$ cat src/rtl/tl_pkg.sv
// rtl/tl_pkg.sv - shared traffic-light timing constants and derived counter widths
package tl_pkg;

    localparam int CLK_HZ     = 48_000_000;
    localparam int SAMPLE_HZ  = 1000;
    localparam int DB_SAMPLES = 20;
    localparam int DIV        = CLK_HZ / SAMPLE_HZ;

    localparam int N_SENS = 3;
    localparam int N_PB   = 3;
    localparam int N_CH   = N_SENS + N_PB;

    // Bits needed to hold 0..n-1, never below one so a degenerate count stays a legal vector.
    function automatic int cnt_w(input int n);
        return (n > 1) ? $clog2(n) : 1;
    endfunction

    localparam int DIV_W = cnt_w(DIV);
    localparam int SEC_W = cnt_w(SAMPLE_HZ);
    localparam int DB_W  = cnt_w(DB_SAMPLES);

endpackage

$ cat src/rtl/input_conditioner_if.sv
// rtl/input_conditioner_if.sv - raw inputs, acks and conditioned outputs of the input conditioner
interface input_conditioner_if;

    logic SNN, SNS, STH;
    logic PNN, PNS, PTH;
    logic ACK_NN, ACK_NS, ACK_TH;
    logic SNN_Q, SNS_Q, STH_Q;
    logic REQ_NN, REQ_NS, REQ_TH;
    logic SENS_CHG, TICK_MS, TICK_S;

    modport master (
        output SNN, SNS, STH, PNN, PNS, PTH, ACK_NN, ACK_NS, ACK_TH,
        input  SNN_Q, SNS_Q, STH_Q, REQ_NN, REQ_NS, REQ_TH, SENS_CHG, TICK_MS, TICK_S
    );

    modport slave (
        input  SNN, SNS, STH, PNN, PNS, PTH, ACK_NN, ACK_NS, ACK_TH,
        output SNN_Q, SNS_Q, STH_Q, REQ_NN, REQ_NS, REQ_TH, SENS_CHG, TICK_MS, TICK_S
    );

endinterface

$ cat src/rtl/debounce_ch.sv
// rtl/debounce_ch.sv - two-flop synchronizer plus tick-sampled debounce for one raw input
module debounce_ch #(
    parameter int DB_SAMPLES = tl_pkg::DB_SAMPLES
) (
    input  logic CLK,
    input  logic RST,
    input  logic tick,
    input  logic raw,
    output logic level
);

    localparam int DB_W = tl_pkg::cnt_w(DB_SAMPLES);
    localparam logic [DB_W-1:0] CNT_LAST = DB_W'(DB_SAMPLES - 1);

    logic            sync_1;
    logic            sync_2;
    logic [DB_W-1:0] count;

    always_ff @(posedge CLK) begin
        if (RST) begin
            sync_1 <= 1'b0;
            sync_2 <= 1'b0;
        end else begin
            sync_1 <= raw;
            sync_2 <= sync_1;
        end
    end

    // Any agreeing sample restarts the run, so only an unbroken run of DB_SAMPLES flips the level.
    always_ff @(posedge CLK) begin
        if (RST) begin
            level <= 1'b0;
            count <= '0;
        end else if (tick) begin
            if (sync_2 == level) begin
                count <= '0;
            end else if (count == CNT_LAST) begin
                level <= ~level;
                count <= '0;
            end else begin
                count <= count + 1'b1;
            end
        end
    end

endmodule

$ cat src/rtl/input_conditioner.sv
// rtl/input_conditioner.sv - sample ticks, debounced sensors, SENS_CHG strobe and pedestrian request latches
module input_conditioner #(
    parameter int CLK_HZ     = tl_pkg::CLK_HZ,
    parameter int SAMPLE_HZ  = tl_pkg::SAMPLE_HZ,
    parameter int DB_SAMPLES = tl_pkg::DB_SAMPLES
) (
    input  logic               CLK,
    input  logic               RST,
    input_conditioner_if.slave io
);

    localparam int DIV   = CLK_HZ / SAMPLE_HZ;
    localparam int DIV_W = tl_pkg::cnt_w(DIV);
    localparam int SEC_W = tl_pkg::cnt_w(SAMPLE_HZ);
    localparam int N_CH  = tl_pkg::N_CH;
    localparam logic [DIV_W-1:0] PRE_LAST = DIV_W'(DIV - 1);
    localparam logic [SEC_W-1:0] SEC_LAST = SEC_W'(SAMPLE_HZ - 1);

    logic [DIV_W-1:0] pre_cnt;
    logic [SEC_W-1:0] sec_cnt;
    logic             tick_ms;
    logic             tick_s;
    logic [N_CH-1:0]  raw;
    logic [N_CH-1:0]  level;
    logic [N_CH-1:0]  level_prev;
    logic [2:0]       ack;
    logic [2:0]       set_ev;
    logic [2:0]       req;
    logic             sens_chg;

    always_comb begin
        tick_ms = (pre_cnt == PRE_LAST);
        tick_s  = tick_ms && (sec_cnt == SEC_LAST);
    end

    always_ff @(posedge CLK) begin
        if (RST) begin
            pre_cnt <= '0;
            sec_cnt <= '0;
        end else begin
            pre_cnt <= tick_ms ? '0 : pre_cnt + 1'b1;
            if (tick_ms) begin
                sec_cnt <= tick_s ? '0 : sec_cnt + 1'b1;
            end
        end
    end

    // Bits 2:0 are the vehicle sensors, bits 5:3 the pushbuttons, NN/NS/TH order in each group.
    assign raw = {io.PTH, io.PNS, io.PNN, io.STH, io.SNS, io.SNN};
    assign ack = {io.ACK_TH, io.ACK_NS, io.ACK_NN};

    for (genvar i = 0; i < N_CH; i++) begin : g_ch
        debounce_ch #(.DB_SAMPLES(DB_SAMPLES)) u_ch (
            .CLK   (CLK),
            .RST   (RST),
            .tick  (tick_ms),
            .raw   (raw[i]),
            .level (level[i])
        );
    end

    // level_prev clears in reset, so an input held high through reset still shows a fresh rising edge.
    always_ff @(posedge CLK) begin
        if (RST) begin
            level_prev <= '0;
            req        <= '0;
        end else begin
            level_prev <= level;
            req        <= set_ev | (req & ~ack);
        end
    end

    always_comb begin
        set_ev   = level[5:3] & ~level_prev[5:3];
        sens_chg = |(level[2:0] ^ level_prev[2:0]);
    end

    assign io.SNN_Q    = level[0];
    assign io.SNS_Q    = level[1];
    assign io.STH_Q    = level[2];
    assign io.REQ_NN   = req[0];
    assign io.REQ_NS   = req[1];
    assign io.REQ_TH   = req[2];
    assign io.SENS_CHG = sens_chg;
    assign io.TICK_MS  = tick_ms;
    assign io.TICK_S   = tick_s;

endmodule

$ cat src/flat_wrapper.sv
// flat-port wrapper written by rule: the top's interface ports become plain ports
module input_conditioner_flat 
#(
    parameter int CLK_HZ     = tl_pkg::CLK_HZ,
    parameter int SAMPLE_HZ  = tl_pkg::SAMPLE_HZ,
    parameter int DB_SAMPLES = tl_pkg::DB_SAMPLES
)
  (CLK, RST, io_SNN, io_SNS, io_STH, io_PNN, io_PNS, io_PTH, io_ACK_NN, io_ACK_NS, io_ACK_TH, io_SNN_Q, io_SNS_Q, io_STH_Q, io_REQ_NN, io_REQ_NS, io_REQ_TH, io_SENS_CHG, io_TICK_MS, io_TICK_S);
  input_conditioner_if io_i ();
  input  logic CLK;
  input  logic RST;
  input wire logic [$bits(io_i.SNN)-1:0] io_SNN;
  input wire logic [$bits(io_i.SNS)-1:0] io_SNS;
  input wire logic [$bits(io_i.STH)-1:0] io_STH;
  input wire logic [$bits(io_i.PNN)-1:0] io_PNN;
  input wire logic [$bits(io_i.PNS)-1:0] io_PNS;
  input wire logic [$bits(io_i.PTH)-1:0] io_PTH;
  input wire logic [$bits(io_i.ACK_NN)-1:0] io_ACK_NN;
  input wire logic [$bits(io_i.ACK_NS)-1:0] io_ACK_NS;
  input wire logic [$bits(io_i.ACK_TH)-1:0] io_ACK_TH;
  output wire logic [$bits(io_i.SNN_Q)-1:0] io_SNN_Q;
  output wire logic [$bits(io_i.SNS_Q)-1:0] io_SNS_Q;
  output wire logic [$bits(io_i.STH_Q)-1:0] io_STH_Q;
  output wire logic [$bits(io_i.REQ_NN)-1:0] io_REQ_NN;
  output wire logic [$bits(io_i.REQ_NS)-1:0] io_REQ_NS;
  output wire logic [$bits(io_i.REQ_TH)-1:0] io_REQ_TH;
  output wire logic [$bits(io_i.SENS_CHG)-1:0] io_SENS_CHG;
  output wire logic [$bits(io_i.TICK_MS)-1:0] io_TICK_MS;
  output wire logic [$bits(io_i.TICK_S)-1:0] io_TICK_S;
  assign io_i.SNN = io_SNN;
  assign io_i.SNS = io_SNS;
  assign io_i.STH = io_STH;
  assign io_i.PNN = io_PNN;
  assign io_i.PNS = io_PNS;
  assign io_i.PTH = io_PTH;
  assign io_i.ACK_NN = io_ACK_NN;
  assign io_i.ACK_NS = io_ACK_NS;
  assign io_i.ACK_TH = io_ACK_TH;
  assign io_SNN_Q = io_i.SNN_Q;
  assign io_SNS_Q = io_i.SNS_Q;
  assign io_STH_Q = io_i.STH_Q;
  assign io_REQ_NN = io_i.REQ_NN;
  assign io_REQ_NS = io_i.REQ_NS;
  assign io_REQ_TH = io_i.REQ_TH;
  assign io_SENS_CHG = io_i.SENS_CHG;
  assign io_TICK_MS = io_i.TICK_MS;
  assign io_TICK_S = io_i.TICK_S;
  input_conditioner #(.CLK_HZ(CLK_HZ), .SAMPLE_HZ(SAMPLE_HZ), .DB_SAMPLES(DB_SAMPLES)) u_core (.CLK(CLK), .RST(RST), .io(io_i));
endmodule
$ cat config.mk
export PLATFORM = asap7
export DESIGN_NAME = input_conditioner_flat
export DESIGN_NICKNAME = d
export VERILOG_FILES = /design/src/rtl/tl_pkg.sv /design/src/rtl/input_conditioner_if.sv /design/src/rtl/debounce_ch.sv /design/src/rtl/input_conditioner.sv /design/src/flat_wrapper.sv
export SDC_FILE = /design/constraint.sdc
export NUM_CORES = 1
export LEC_CHECK = 0
export CAP_MARGIN = 20
export CORE_UTILIZATION = 61
export CORNER = BC
export CTS_BUF_LIST = BUFx2_ASAP7_75t_R BUFx4_ASAP7_75t_R BUFx8_ASAP7_75t_R
export DETAILED_ROUTE_END_ITERATION = 10
export DONT_BUFFER_PORTS = 1
export GPL_ROUTABILITY_DRIVEN = 0
export GPL_TIMING_DRIVEN = 0
export PLACE_DENSITY = 0.85
export SYNTH_ARGS = -nofsm -noshare
export SYNTH_HDL_FRONTEND = slang
export SYNTH_SLANG_ARGS = --single-unit
$ cat constraint.sdc
# times in ps, capacitances in fF
create_clock -name CLK -period 410 [get_ports CLK]
set_input_delay 41 -clock CLK [delete_from_list [all_inputs] [get_ports CLK]]
set_output_delay 41 -clock CLK [all_outputs]
set_load 1 [all_outputs]
**Word level (Yosys, flattened, before mapping)**

Cells that the tools add are included.
W data, S select, Z words.

- Register bits: 83
- Bits in latches: 0
- Memory bits (writable): 0
- Bits in read-only memories: 0
- Bits of input ports: 11
- Output and inout port bits: 9
- Word-level logic and storage cells: 90
- Memories: 0

- Add/sub/neg operators: 8
- Multipliers: 0
- Div/mod/pow operators: 0
- $lt $le $gt $ge: 0
- Equal/unequal tests: 14
- Shift operators: 0
- Mux-type cells: 13
- Bitwise logic cells: 18
- Reductions and logical operators: 9

Operators by type and width:

| kind | count |
|---|---|
| $mux W5 | 12 |
| $add A5 B1 Y5 const B | 6 |
| $eq A5 B5 Y1 const B | 6 |
| $reduce_and A3 Y1 | 6 |
| $add A16 B1 Y16 const B | 1 |
| $eq A16 B16 Y1 const B | 1 |
| $not A1 Y1 | 12 |
| $add A10 B1 Y10 const B | 1 |
| $eq A10 B10 Y1 const B | 1 |
| $mux W10 | 1 |
| $and A3 B3 Y3 | 2 |
| $eq A1 B1 Y1 | 6 |
| $not A3 Y3 | 2 |
| $or A3 B3 Y3 | 1 |
| $reduce_or A3 Y1 | 1 |
| $xor A3 B3 Y3 | 1 |
| $reduce_or A2 Y1 | 1 |
| $logic_and A1 B1 Y1 | 1 |

**Logic depth before layout (Yosys ltp)**

Gate-level depths: netlist of run 1.

- Depth in word-level cells: 3
- Gate-level depth with buffers: 8
- Depth with buffers taken out: 6

**Cells and area by module**

Synthesis of run 1 repeated with hierarchy kept, for this count alone.

- Cell total of the unflattened synthesis: 434
- Area, all modules: 57.751 sq um

Modules (own cells, without submodules):

| module | times used | cells an instance | area an instance (sq um) | seq. area each (sq um) |
|---|---|---|---|---|
| debounce_ch | 6 | 43 | 5.540 | 2.333 |
| input_conditioner | 1 | 176 | 24.509 | 10.206 |

**Worst setup path after synthesis of run 1**

OpenSTA, ideal clock, no wires.

- Kind: register to output
- From: register u_core.pre_cnt[0]
- To: output port io_TICK_S
- Arrival: 175.1 ps
- Required time: 369.0 ps
- Setup slack: 193.9 ps
- Stages on the path, launching flop included: 8
- Path buffers: 2
- Cell sequence: DFFHQNx1 > OR4x1 > BUFx3 > NOR2x2 > NAND3x2 > BUFx2 > OR3x1 > INVx1

- Word-level cells in the longest chain between the ends: 2

RTL lines:

| element | RTL line | source |
|---|---|---|
| start: declaration | input_conditioner.sv:19 | `logic [DIV_W-1:0] pre_cnt;` |
| start signal: assignment | input_conditioner.sv:41 | `pre_cnt <= tick_ms ? '0 : pre_cnt + 1'b1;` |
| $eq A16 B16 Y1 | input_conditioner.sv:32 | `tick_ms = (pre_cnt == PRE_LAST);` |
| $logic_and A1 B1 Y1 | input_conditioner.sv:33 | `tick_s = tick_ms && (sec_cnt == SEC_LAST);` |
| end: declaration | flat_wrapper.sv:29 | `output wire logic [$bits(io_i.TICK_S)-1:0] io_TICK_S;` |

No other way between the ends.

**Worst setup path in the final report of run 1**

- From: register u_core.pre_cnt[1]
- To: output port io_TICK_S

The elaborated chain is that of the path after synthesis.

==> results of run 1 <==
==> cell usage in the layout, fill, tap and decap left out, types with 2 or more instances in the layout <==
cell type,n
AO21x1,13
XOR2x2,14
OR4x1,13
OR3x1,39
NOR3x1,3
AND5x1,3
NOR2x1,18
OR2x2,8
INVx2,2
OA21x2,8
AOI211x1,5
BUFx2,34
AND4x1,18
XNOR2x2,9
AND3x1,17
DFFHQNx1,83
BUFx3,5
OAI22x1,3
INVx1,30
OR5x1,2
INVx3,3
AND2x2,20
NAND2x1,20
AOI21x1,16
OA211x2,6
OAI21x1,28
==> kinds of logic (layout without fill, tap and decap cells) <==
group                  Yosys count  count (layout)  share of synthesized area
flip-flops                      83              83                      0.437
buffers and inverters           48              77                     0.0532
AND/OR/NAND/NOR                163             163                      0.277
AO/OA/AOI/OAI                   80              80                      0.166
XOR/XNOR                        23              23                     0.0666
==> power groups by stage <==
stage                     clock [µW]  sequential (µW)  combinational (µW)
final                            146              308                19.6
after detailed placement           0              321                16.7
after global routing             155              309                20.6
after floorplan                    0              320                14.7
after global placement             0              320                16.5
after CTS                        146              308                18.7
==> layer usage <==
layer	GRT usage	vias to the layer above
M2	0.193	1887
M3	0.176	152
M7	0	-
M6	0	0
M4	0.0227	23
M1	-	1427
M5	0.0244	0
==> area by class of cell <==
cell class | count | area [µm²]
clock inverter | 5 | 0.365
buffer | 17 | 1.57
fill | 426 | 27.3
inverter | 31 | 1.37
multi-input combinational | 266 | 28.2
timing repair buffer | 14 | 1.02
tap | 68 | 1.98
sequential | 83 | 24.2
clock buffer | 10 | 0.729
==> through the flow <==
stage	worst slack (ps)	hold WS, ps	total power, µW	std cells	area, µm²
3_3_place_gp	178	33.1	337	465	57.4
3_5_place_dp	175	33.1	337	465	57.4
6_report	120	2.57	474	494	59.5
4_1_cts	121	0.0853	473	489	59.1
5_1_grt	110	0.339	484	494	59.5
2_1_floorplan	194	32.8	335	397	55.4
==> state kept, by name (all words and copies together) (netlist names) <==
name and flops:
u_core.req 3, u_core.g_ch.u_ch.count 30, u_core.g_ch.u_ch.sync_2 6, u_core.g_ch.u_ch.sync_1 6
u_core.sec_cnt 10, u_core.pre_cnt 16, u_core.level_prev 6, u_core.g_ch.u_ch.level 6
==> path summary, 6_finish.rpt <==
kind	endpoint	slack, ps	start	depth (start not counted)
setup / recovery	io_TICK_S	120	u_core.pre_cnt[1]	7
hold / removal	u_core.g_ch[4].u_ch.sync_1	3	io_PNS	2
setup reg to reg	u_core.g_ch[5].u_ch.count[3]	186	u_core.pre_cnt[1]	7
hold reg to reg	u_core.g_ch[1].u_ch.sync_2	33	u_core.g_ch[1].u_ch.sync_1	1
==> timing repair <==
| action | CTS | global route |
|---|---|---|
| setup buffers | 0 | 0 |
| endpoints found under the setup margin | 0 | 0 |
| hold endpoints to repair | 9 | 5 |
| hold buffers | 9 | 5 |
==> results.json, run 1 <==
{
  "status": "finished clean",
  "syn_nets": 408,
  "synth_ff_type": "DFFHQNx1",
  "first_global_vias": 3305,
  "cts-resized-gates": 0,
  "clk_path_buf_depth": 2,
  "power_frac_seq": 0.650,
  "post-route-period-util": 0.707,
  "area_growth_pct": 7.40,
  "drive_gt1_frac": 0.268,
  "critPathKind": "reg2out",
  "rsz0062_at_grt": "no",
  "tritoncts": "built",
  "root_buffer": "BUFx2",
  "maxSlewHeadroom": 0.830,
  "seq_area_frac_synth": 0.437,
  "row_count": 34,
  "die-area_um2": 133,
  "cp.required_ps": 369,
  "die_h_um": 11.5,
  "setup_tns_ps": 0,
  "ios": 20,
  "hold_viol": 0,
  "synth_common_cells": "DFFHQNx1 (83), OR3x1 (39), INVx1 (30)",
  "hold_path.class": "in2reg",
  "postSynth.asyncResetShare": 0,
  "yosysMostFrequentCell": "DFFHQNx1",
  "setup_viol": 0,
  "cp_cell_sequence": "OR4x1, BUFx3, NOR2x2, NAND3x2, BUFx2, OR3x1, INVx1",
  "firstDrtPassIters": 4,
  "grt_max_degree": 14,
  "critical_path.top_delay_family": "simple AND/OR/NAND/NOR gates",
  "dr_wl_m3_um": 444,
  "m4WireLength_um": 75,
  "power.switching_uw": 120,
  "finalMaxSlewViolations": 0,
  "avgSynthCellArea_um2": 0.140,
  "drc": 0,
  "skew_ps": 5.38,
  "cts_buffers": 9,
  "final_core_util": 0.686,
  "cts_max_level": 3,
  "cp_slowest_stage_delay_ps": 51,
  "cap_violations": 0,
  "place_hpwl_um": 617,
  "initial_core_util": 0.638,
  "first_iter_violations": 121,
  "yosys.area.top_type": "DFFHQNx1",
  "drt-wirelength-per-cell_um": 1.81,
  "core_um2": 86.8,
  "portBuffers": 0,
  "highest_layer": "M5",
  "clock_latency_ps": 49,
  "clk_pin_slew_ps": 32,
  "internal_power_uw": 354,
  "worstMarginPinSlew_ps": 54.3,
  "gr-total-overflow": 0,
  "endpoint_kind": "output port",
  "postSynthCellCount": 397,
  "p_comb_frac": 0.041,
  "ys_types": 30,
  "crit_fanout": 10,
  "n_antenna_cell": 0,
  "crit_slowest_cell": "DFFHQNx1",
  "antenna_left": 0,
  "wl_m2_um": 356,
  "p_clk_frac": 0.308,
  "total_leakage_power_uw": 0.0359,
  "vias_per_cell": 7.06,
  "netlist_area_um2": 55.4,
  "wl_um": 893,
  "fin_nets": 433,
  "p_sw_frac": 0.254,
  "fmax_mhz": 3450,
  "vias": 3489,
  "ys_top_cells_by_area": "DFFHQNx1 (44%), OR3x1 (6.2%), OAI21x1 (5.9%), XOR2x2 (4.1%), AOI21x1 (3.4%)",
  "max-vdd-ir-drop_mv": 1.96,
  "crit_arrival_ps": 249,
  "crit_buf_inv": 3,
  "layout_min_cycle_time_ps": 290,
  "ys_warn_count": 1,
  "cp-start-kind": "flop",
  "die_x_um": 11.5,
  "powerDensity_nw_per_um2": 7980,
  "grt_pass1_wl_um": 1500,
  "grt_usage": 0.0854,
  "cts_sinks": 83,
  "synth_top_area_share": 0.437,
  "ys_ff_latch": 83
}
Power figures use the tool's default switching activity.
==> run 2, diff against run 1 <==
--- a/config.mk
+++ b/config.mk
@@ -6,7 +6,7 @@
 export NUM_CORES = 1
 export LEC_CHECK = 0
 export CAP_MARGIN = 20
-export CORE_UTILIZATION = 61
+export CORE_UTILIZATION = 58
 export CORNER = BC
 export CTS_BUF_LIST = BUFx2_ASAP7_75t_R BUFx4_ASAP7_75t_R BUFx8_ASAP7_75t_R
 export DETAILED_ROUTE_END_ITERATION = 10
==> constraint.sdc (replaced) <==
# times in ps, capacitances in fF
create_clock -name CLK -period 235 [get_ports CLK]
set_input_delay 23.5 -clock CLK [delete_from_list [all_inputs] [get_ports CLK]]
set_output_delay 23.5 -clock CLK [all_outputs]
set_load 1 [all_outputs]
==> results.json, run 2 (same netlist as run 1, synthesis figures left out) <==
{
  "status": "finished clean",
  "critPathKind": "reg2out",
  "finalMaxSlewViolations": 0,
  "area_growth_pct": 11.8,
  "gr-total-overflow": 0,
  "grt.busiest_layer": "M3",
  "grtUsagem4": 0.0319,
  "ff_latch_area_um2": 24.2,
  "post-route-period-util": 0.979,
  "p_clk_frac": 0.333,
  "cp.required_ps": 212,
  "cts_max_level": 3,
  "multi_input_area_um2": 28.4,
  "placed_area_um2": 57.4,
  "wl_um": 949,
  "cp_slowest_stage_delay_ps": 47,
  "cap_violations": 0,
  "use_m2": 0.181,
  "cp-start-kind": "flop",
  "fillers": 431,
  "die-area_um2": 139,
  "crit_arrival_ps": 207,
  "gr-usage-m3": 0.185,
  "portBuffers": 0,
  "holdWs_ps": 2.08,
  "clock_latency_ps": 49,
  "first_iter_violations": 77,
  "reg.largest.list": "u_core.g_ch.u_ch.count x30, u_core.pre_cnt x16, u_core.sec_cnt x10",
  "row_count": 35,
  "total_leakage_power_uw": 0.0387,
  "hold_path.class": "in2reg",
  "largest_register_ffs": 30,
  "hold_viol": 0,
  "core_um2": 91.9,
  "power_frac_seq": 0.619,
  "mostFrequentLayoutCell": "DFFHQNx1",
  "crit_slowest_cell": "DFFHQNx2",
  "maxSlewHeadroom": 0.834,
  "rsz0062_at_grt": "yes",
  "drt-wirelength-per-cell_um": 1.83,
  "internal_power_uw": 646,
  "max_flop_register": "u_core.g_ch.u_ch.count",
  "drc": 0,
  "grt_usage": 0.0856,
  "place_hpwl_um": 636,
  "grt_pass1_wl_um": 1540,
  "setup_tns_ps": 0,
  "clk_path_buf_depth": 2,
  "cts_sinks": 83,
  "cp_cell_sequence": "OR4x1, BUFx6f, NOR2x2, NAND3x2, BUFx6f, OR3x1, INVx1",
  "die_h_um": 11.8,
  "ios": 20,
  "vias": 3692,
  "crit_top_cell": "BUFx6f",
  "p_sw_frac": 0.256,
  "endpoint_kind": "output port",
  "first_global_vias": 3489,
  "setup_viol": 0,
  "max-vdd-ir-drop_mv": 5.41,
  "clk_pin_slew_ps": 32,
  "p_comb_frac": 0.048,
  "drive_gt1_frac": 0.310,
  "antenna_left": 0,
  "layout.cells.most_common_list": "DFFHQNx1 (82), BUFx2 (44), OR3x1 (39)",
  "initial_core_util": 0.603,
  "fmax_mhz": 4340,
  "cts_buffers": 9,
  "n_antenna_cell": 0,
  "vias_per_cell": 7.11,
  "tritoncts": "built",
  "fin_nets": 455,
  "fin_area_um2": 61.9,
  "worstMarginPinSlew_ps": 53.0,
  "grt_max_degree": 15,
  "firstDrtPassIters": 3,
  "root_buffer": "BUFx2",
  "crit_fanout": 4,
  "powerDensity_nw_per_um2": 14000,
  "power.switching_uw": 222,
  "die_x_um": 11.8,
  "layout_min_cycle_time_ps": 230,
  "skew_ps": 4.77
}
==> run 2: area by class of cell <==
type / count / area share
multi-input cells: 266 / 0.459
flip-flops and latches: 83 / 0.391
repair buffers: 36 / 0.0450
well taps: 70 / 0.0330
plain buffers: 17 / 0.0280
inverters: 31 / 0.0221
clock buffers: 11 / 0.0146
clock inverters: 5 / 0.00730
==> run 2: power by group through the flow <==
stage	clock network [µW]	logic [µW]	registers, µW
after floorplan	0	25.5	559
after global placement	0	28.9	559
after detailed placement	0	29.2	559
after CTS	288	41.1	537
after global routing	302	43.0	538
final	289	41.6	537
==> run 2: final timing paths <==
| path | startpoint | end | slack (ps) | depth (start not counted) |
|---|---|---|---|---|
| worst max register to register | u_core.pre_cnt[3] | u_core.pre_cnt[15] | 18 | 7 |
| worst min register to register | u_core.g_ch[2].u_ch.sync_1 | u_core.g_ch[2].u_ch.sync_2 | 31 | 1 |
| worst max-delay path | u_core.pre_cnt[0] | io_TICK_S | 5 | 7 |
| worst min-delay path | io_ACK_TH | u_core.req[2] | 2 | 4 |
==> run 2: worst max-delay path, delay by kind of cell, from the launching register on <==
| kind | cells | cell delay, ps |
|---|---|---|
| DFF | 1 | 47 |
| buffers and inverters | 3 | 39 |
| and+or+nand+nor | 4 | 69 |
==> run 2: metrics by stage <==
step / setup slack, ps / std cells / utilization / total power [µW]
after floorplan: 27.2 / 397 / - / 584
after global placement: 19.5 / 467 / 0.625 / 588
after detailed placement: 17.7 / 467 / 0.625 / 588
after CTS: 1.92 / 517 / 0.672 / 866
after global routing: -4.59 / 519 / 0.674 / 883
final: 4.82 / 519 / 0.674 / 868
==> run 2: metal layers <==
layer	wire length, µm	up-vias
M2	362	2038
M4	77	26
M1	-	1472
M7	0	-
M5	20	0
M3	488	156
M6	0	0
==> run 2: repair_timing <==
item,CTS,global route
endpoints found under the hold margin,19,0
pin swaps,2,1
setup buffers,9,2
setup endpoints to repair,2,2
gates resized for setup,6,1
hold buffers,25,0
gates cloned,0,0
